$ cat src/rtl/triumph_dcache_pkg.sv
// Shared definitions for the Triumph data cache: FSM state encodings,
// default line count and the byte-merge helper used by the line store.
package triumph_dcache_pkg;

   localparam int unsigned DC_LINES_DEFAULT = 16;

   typedef enum logic [1:0] {
      DC_IDLE    = 2'd0,
      DC_WR_REQ  = 2'd1,
      DC_RD_REQ  = 2'd2,
      DC_RD_WAIT = 2'd3
   } dc_state_e;

   // Replace the bytes of cur selected by be with the matching bytes of upd.
   function automatic logic [31:0] merge_bytes(input logic [31:0] cur,
                                               input logic [31:0] upd,
                                               input logic [3:0]  be);
      logic [31:0] res;
      res = cur;
      for (int unsigned b = 0; b < 4; b++) begin
         if (be[b]) res[8*b +: 8] = upd[8*b +: 8];
      end
      return res;
   endfunction

endpackage

$ cat src/rtl/triumph_dcache_array.sv
// Tag/valid/data storage for the direct-mapped data cache.
// Combinational read port, one byte-enabled write port that also sets the
// line valid and tag; reset invalidates every line.
module triumph_dcache_array
   import triumph_dcache_pkg::*;
#(
   parameter int unsigned LINES = DC_LINES_DEFAULT,
   localparam int unsigned IDX_W = $clog2(LINES),
   localparam int unsigned TAG_W = 30 - IDX_W
) (
   input  logic             clk,
   input  logic             rst_n,
   input  logic [IDX_W-1:0] rd_idx,
   output logic             rd_valid,
   output logic [TAG_W-1:0] rd_tag,
   output logic [31:0]      rd_data,
   input  logic             wr_en,
   input  logic [IDX_W-1:0] wr_idx,
   input  logic [TAG_W-1:0] wr_tag,
   input  logic [31:0]      wr_data,
   input  logic [3:0]       wr_be
);

   logic [LINES-1:0] valid_q;
   logic [TAG_W-1:0] tag_q  [LINES];
   logic [31:0]      data_q [LINES];

   // Valid bits: cleared by reset, set by any line write.
   always_ff @(posedge clk or negedge rst_n) begin
      if (!rst_n) begin
         valid_q <= '0;
      end else if (wr_en) begin
         valid_q[wr_idx] <= 1'b1;
      end
   end

   // Tag and data payload: no reset needed, qualified by the valid bit.
   always_ff @(posedge clk) begin
      if (wr_en) begin
         tag_q[wr_idx]  <= wr_tag;
         data_q[wr_idx] <= merge_bytes(data_q[wr_idx], wr_data, wr_be);
      end
   end

   // Combinational lookup.
   always_comb begin
      rd_valid = valid_q[rd_idx];
      rd_tag   = tag_q[rd_idx];
      rd_data  = data_q[rd_idx];
   end

endmodule

$ cat src/rtl/triumph_dcache.sv
// Triumph MEM-stage data cache: direct-mapped, write-through,
// no-write-allocate, one word per line. Optional performance counters are
// enabled with the TRIUMPH_DCACHE_PERF_EN macro (hit_cnt_o, miss_cnt_o).
module triumph_dcache
   import triumph_dcache_pkg::*;
#(
   parameter int unsigned LINES = DC_LINES_DEFAULT
) (
   input  logic        clk_i,
   input  logic        rst_ni,
   input  logic        req_valid_i,
   input  logic        req_write_i,
   input  logic        req_read_i,
   input  logic [31:0] req_addr_i,
   input  logic [31:0] req_wdata_i,
   input  logic [3:0]  req_be_i,
   output logic        stall_o,
   output logic [31:0] rdata_o,
   output logic        rdata_valid_o,
   output logic        mem_req_valid_o,
   input  logic        mem_req_ready_i,
   output logic        mem_req_write_o,
   output logic [31:0] mem_req_addr_o,
   output logic [31:0] mem_req_wdata_o,
   output logic [3:0]  mem_req_be_o,
   input  logic        mem_rsp_valid_i,
   input  logic [31:0] mem_rsp_rdata_i
`ifdef TRIUMPH_DCACHE_PERF_EN
   ,
   output logic [31:0] hit_cnt_o,
   output logic [31:0] miss_cnt_o
`endif
);

   localparam int unsigned IDX_W = $clog2(LINES);
   localparam int unsigned TAG_W = 30 - IDX_W;

   dc_state_e state, state_next;

   logic [31:0] addr_q, wdata_q;
   logic [3:0]  be_q;
   logic        write_q;

   logic             op_write, op_read, hit;
   logic [IDX_W-1:0] req_idx, fill_idx;
   logic [TAG_W-1:0] req_tag, fill_tag;
   logic             line_valid;
   logic [TAG_W-1:0] line_tag;
   logic [31:0]      line_data;

   logic             latch_wr, latch_rd, load_hit, load_fill;
   logic             arr_we;
   logic [IDX_W-1:0] arr_idx;
   logic [TAG_W-1:0] arr_tag;
   logic [31:0]      arr_data;
   logic [3:0]       arr_be;

   // Byte offset never participates in index/tag.
   logic unused_addr_bits;
   assign unused_addr_bits = ^req_addr_i[1:0];

   assign op_write = req_valid_i & req_write_i;
   assign op_read  = req_valid_i & req_read_i & ~req_write_i;
   assign req_idx  = req_addr_i[2+IDX_W-1:2];
   assign req_tag  = req_addr_i[31:2+IDX_W];
   assign fill_idx = addr_q[2+IDX_W-1:2];
   assign fill_tag = addr_q[31:2+IDX_W];
   assign hit      = line_valid && (line_tag == req_tag);

   assign mem_req_write_o = write_q;
   assign mem_req_addr_o  = addr_q;
   assign mem_req_wdata_o = wdata_q;
   assign mem_req_be_o    = be_q;

   triumph_dcache_array #(
      .LINES (LINES)
   ) u_array (
      .clk      (clk_i),
      .rst_n    (rst_ni),
      .rd_idx   (req_idx),
      .rd_valid (line_valid),
      .rd_tag   (line_tag),
      .rd_data  (line_data),
      .wr_en    (arr_we),
      .wr_idx   (arr_idx),
      .wr_tag   (arr_tag),
      .wr_data  (arr_data),
      .wr_be    (arr_be)
   );

   // FSM state register.
   always_ff @(posedge clk_i or negedge rst_ni) begin
      if (!rst_ni) state <= DC_IDLE;
      else         state <= state_next;
   end

   // Next-state, stall, memory-request valid and line-write steering.
   always_comb begin
      state_next      = state;
      stall_o         = 1'b0;
      mem_req_valid_o = 1'b0;
      latch_wr        = 1'b0;
      latch_rd        = 1'b0;
      load_hit        = 1'b0;
      load_fill       = 1'b0;
      arr_we          = 1'b0;
      arr_idx         = req_idx;
      arr_tag         = req_tag;
      arr_data        = req_wdata_i;
      arr_be          = req_be_i;
      case (state)
         DC_IDLE: begin
            if (op_write) begin
               // Write-through: update a hit line now, never allocate on miss.
               stall_o    = 1'b1;
               latch_wr   = 1'b1;
               arr_we     = hit;
               state_next = DC_WR_REQ;
            end else if (op_read) begin
               if (hit) begin
                  load_hit = 1'b1;
               end else begin
                  stall_o    = 1'b1;
                  latch_rd   = 1'b1;
                  state_next = DC_RD_REQ;
               end
            end
         end
         DC_WR_REQ: begin
            mem_req_valid_o = 1'b1;
            stall_o         = !mem_req_ready_i;
            if (mem_req_ready_i) state_next = DC_IDLE;
         end
         DC_RD_REQ: begin
            mem_req_valid_o = 1'b1;
            stall_o         = 1'b1;
            if (mem_req_ready_i) state_next = DC_RD_WAIT;
         end
         DC_RD_WAIT: begin
            stall_o = !mem_rsp_valid_i;
            if (mem_rsp_valid_i) begin
               arr_we     = 1'b1;
               arr_idx    = fill_idx;
               arr_tag    = fill_tag;
               arr_data   = mem_rsp_rdata_i;
               arr_be     = 4'hF;
               load_fill  = 1'b1;
               state_next = DC_IDLE;
            end
         end
         default: state_next = DC_IDLE;
      endcase
   end

   // Memory-request registers, latched when leaving IDLE.
   always_ff @(posedge clk_i or negedge rst_ni) begin
      if (!rst_ni) begin
         addr_q  <= '0;
         wdata_q <= '0;
         be_q    <= '0;
         write_q <= 1'b0;
      end else if (latch_wr) begin
         addr_q  <= {req_addr_i[31:2], 2'b00};
         wdata_q <= req_wdata_i;
         be_q    <= req_be_i;
         write_q <= 1'b1;
      end else if (latch_rd) begin
         addr_q  <= {req_addr_i[31:2], 2'b00};
         be_q    <= 4'hF;
         write_q <= 1'b0;
      end
   end

   // Registered load data with a one-cycle qualifier pulse.
   always_ff @(posedge clk_i or negedge rst_ni) begin
      if (!rst_ni) begin
         rdata_o       <= '0;
         rdata_valid_o <= 1'b0;
      end else begin
         rdata_valid_o <= load_hit | load_fill;
         if (load_hit)       rdata_o <= line_data;
         else if (load_fill) rdata_o <= mem_rsp_rdata_i;
      end
   end

`ifdef TRIUMPH_DCACHE_PERF_EN
   // Saturating read hit/miss counters.
   always_ff @(posedge clk_i or negedge rst_ni) begin
      if (!rst_ni) begin
         hit_cnt_o  <= '0;
         miss_cnt_o <= '0;
      end else begin
         if (load_hit && (hit_cnt_o != '1))  hit_cnt_o  <= hit_cnt_o + 32'd1;
         if (latch_rd && (miss_cnt_o != '1)) miss_cnt_o <= miss_cnt_o + 32'd1;
      end
   end
`endif

endmodule

$ cat config.mk
export PLATFORM = ihp-sg13g2
export DESIGN_NAME = triumph_dcache
export DESIGN_NICKNAME = d
export VERILOG_FILES = /design/src/rtl/triumph_dcache_pkg.sv /design/src/rtl/triumph_dcache_array.sv /design/src/rtl/triumph_dcache.sv
export SDC_FILE = /design/constraint.sdc
export NUM_CORES = 1
export LEC_CHECK = 0
export BUFFER_PORTS_ARGS = -buffer_cell sg13g2_buf_2
export CAP_MARGIN = 10
export CORE_MARGIN = 35
export CORE_UTILIZATION = 56
export CTS_CLUSTER_DIAMETER = 60
export DETAILED_ROUTE_END_ITERATION = 8
export GPL_TIMING_DRIVEN = 0
export PLACE_DENSITY_LB_ADDON = 0.15
export REMOVE_ABC_BUFFERS = 1
export SETUP_SLACK_MARGIN = 0.5
export SYNTH_ARGS = -nofsm -noshare
export SYNTH_HDL_FRONTEND = slang
export SYNTH_SLANG_ARGS = --single-unit
$ cat constraint.sdc
create_clock -name clk_i -period 2.2 [get_ports clk_i]
set_input_delay 0.22 -clock clk_i [delete_from_list [all_inputs] [get_ports clk_i]]
set_output_delay 0.22 -clock clk_i [all_outputs]
set_load 0.01 [all_outputs]
==> summary.txt <==
Status - finished with violations
Violations in the final reports - fanout limit, setup timing
Die footprint - 257000 um^2
Layout Skew - 0.0139 ns
Switching power - 16.3 mW
Worst-Skew Late Latency - 0.43 ns
Worst hold path class - in -> reg
P&R area growth vs syn - 26.8%
CP endpoint kind - register
Fillers - 7218
Cells after Synth - 4918
CP peak stage delay - 0.29 ns
Port Buffer Count - 206
DP Area - 111000 um^2
Pins over their fanout limit - 1
DRC - 0
Largest family of logic cells by synthesized area - multiplexers
H-tree depth - 5
Pint - 56.2 mW
Setup_tns - -696.85 ns
Post-synthesis simple-gate area fraction - 5.47%
Placed instance count - 6176
Mapped cell area - 107000 um^2
Unrepaired setup endpoints after global routing - yes
Total power - 72.5 mW
Most frequent CP cell - buf_16
Most frequent cells in the layout - dfrbpq_1 (1044), tiehi (928), inv_1 (558)
Part of the Yosys area used for sequential elements - 47.9%
Xor-xnor portion of the synthesized cell area - 0.543%
Number of CTS-inserted buffers - 198
Post-synth top flop - dfrbpq_1
Delay-heaviest family, CP - buffers and inverters
Synth warn - 1
CTS clk-pin slew, worst paths - 0.02 ns
Grt total ovfl - 0
WL/cell - 46.2 um
Post-Layout Inst Area - 136000 um^2
CTS sink count - 1046
Nets - 6824
Worst Max-Slew Pin Slew - 0.626 ns
Global-route wire length before repair - 420000 um
Hold_sp - mem_rsp_rdata_i[31]
Vias in the first global route - 47000
Worst setup margin - -0.846 ns
Leak - 4690 nW
Comb power frac - 19.8%
Post-synthesis compound-gate area fraction - 14.9%
Largest net degree at the start of global routing - 17
Slowest cell on the critical path - or4_1
PD cells - 535 nW/um^2
Final hold slack - 0.104 ns
# IOs - 211
Beginning of the critical path - req_addr_i[2]
Fin cells - 6796
Pre-Repair DR Iteration Count - 5
CTS tree - done
Row cnt - 114
Fmax - 0.328 GHz
Dpl hpwl - 212000 um
Relative slew slack - 75.0%
Maximum capacitance violations - 0
Placement Setup Slack - -4.15 ns
Initial antenna violation count - 1
Crit path buffers/inverters - 18
Crit path kind - in -> reg
Total GRT Usage - 14.5%
ANT nets after route - 0
Util after Layout - 72.0%
Post-Syn Area per Cell - 21.7 um^2
CP required - 2.49 ns
Yosys reg bits - 1046
Vias per cell - 7.31
Clock power share - 29.6%
Core Box Area - 188000 um^2
Most common cell after layout, fill and taps aside - dfrbpq_1
Final hold violations - 0
Tcrit/Tclk final - 138%
Routability cong. - 0.510
Synth unique cells - 39
Vert. Die Dim - 507 um
Routed WL - 314000 um
Worst r2r src - u_array.tag_q[12][16]
Power share of the sequential group - 50.7%
Starting Density - 56.8%
N_taps - 0
DR vias - 49700
Setup-failing EPs final - 1014
Die Wd - 507 um
CTS Root Cell - buf_16
Arr. time, crit path - 3.34 ns
Fraction of layout cells with a size suffix above 1 - 16.9%
Area of the multi-input gates - 42900 um^2
Fin crit period - 3.05 ns
Register area - 51200 um^2
VDD IR-drop max - 0.0230 V
CP max FO - 8
DRT iter0 DRCs - 5297
Multiplexer area fraction after synthesis - 18.5%
Setup crit start kind - input pin
Max-slew violations - 0
Clock Path Buffers - 4
Switching fraction of total power - 22.5%
worst paths after layout:
path / endpoint / slack [ns] / cells past startpoint
worst min-delay path: rdata_o[31] / 0.10 / 3
max in group asynchronous: u_array.valid_q[11] / 0.65 / 6
worst max-delay path: u_array.data_q[3][14] / -0.85 / 27
worst min register to register: u_array.valid_q[0] / 0.29 / 1
worst max register to register: u_array.data_q[3][14] / -0.77 / 23
min in group asynchronous: mem_req_addr_o[8] / 0.63 / 3
tightest hold or removal path, delay by kind of cell:
| kind | cells | cell delay [ns] |
|---|---|---|
| buffers and inverters | 1 | 0.06 |
| muxes | 2 | 0.18 |
flip-flops by register name, summed over array words and instances (netlist names):
register / flops
mem_req_addr_o: 30
mem_req_be_o: 4
mem_req_wdata_o: 32
mem_req_write_o: 1
rdata_o: 32
rdata_valid_o: 1
state: 2
u_array.data_q: 512
u_array.tag_q: 416
u_array.valid_q: 16
timing repair:
action / CTS / global route
endpoints found under the hold margin: 76 / 0
hold buffers: 77 / 0
setup buffers: 184 / 80
pin swaps: 102 / 35
resized for setup: 905 / 344
setup endpoints to repair: 1046 / 1047
synthesized netlist by cell type (all sizes together), types with 3 or more instances:
master	instances	share of area [%]
xnor2	28	0.38
or2	4	0.034
nor4	86	1.1
a22oi	69	0.70
nor2b	36	0.31
o21ai	50	0.42
inv	529	2.7
mux2	546	9.3
nor2	186	1.3
and3	29	0.34
or4	3	0.041
mux4	260	9.3
nand2	74	0.50
nand2b	50	0.42
dfrbpq	1046	48
nor3	17	0.15
nand3b	32	0.38
a21oi	28	0.30
buf	668	9.9
nand4	3	0.031
xor2	12	0.16
nand3	48	0.41
and2	49	0.42
a21o	521	6.2
a221oi	540	7.3
power by group through the flow:
stage	registers [mW]	clock network, mW	logic [mW]
floorplan	36.1	0	8.47
global placement	36.5	0	12.7
detailed placement	36.7	0	12.5
CTS	36.5	21.2	13.4
global route	37.1	22.0	15.3
finish	36.7	21.4	14.3
cell type report:
cell class,count,share of cell area [%]
diodes,1,0.00402
clock buffers,223,7.30
clock inverters,55,0.276
inverters,529,2.13
multi-input cells,2673,31.6
flip-flops and latches,1046,37.8
tie cells,930,4.98
repair buffers,1339,15.9
routing by layer:
layer / GRT usage, % / wire (um)
Metal5: 0.111 / 2980
Metal4: 2.31 / 37400
Metal3: 22.4 / 129000
Metal2: 34.5 / 144000
kinds of logic after synthesis:
| group | after synthesis |
|---|---|
| compound gates | 1208 |
| buf+inv | 1197 |
| flops | 1046 |
| mux | 806 |
| simple gates | 619 |
| xor+xnor | 40 |
| other cells | 2 |
(Power assumes the default switching activity.)
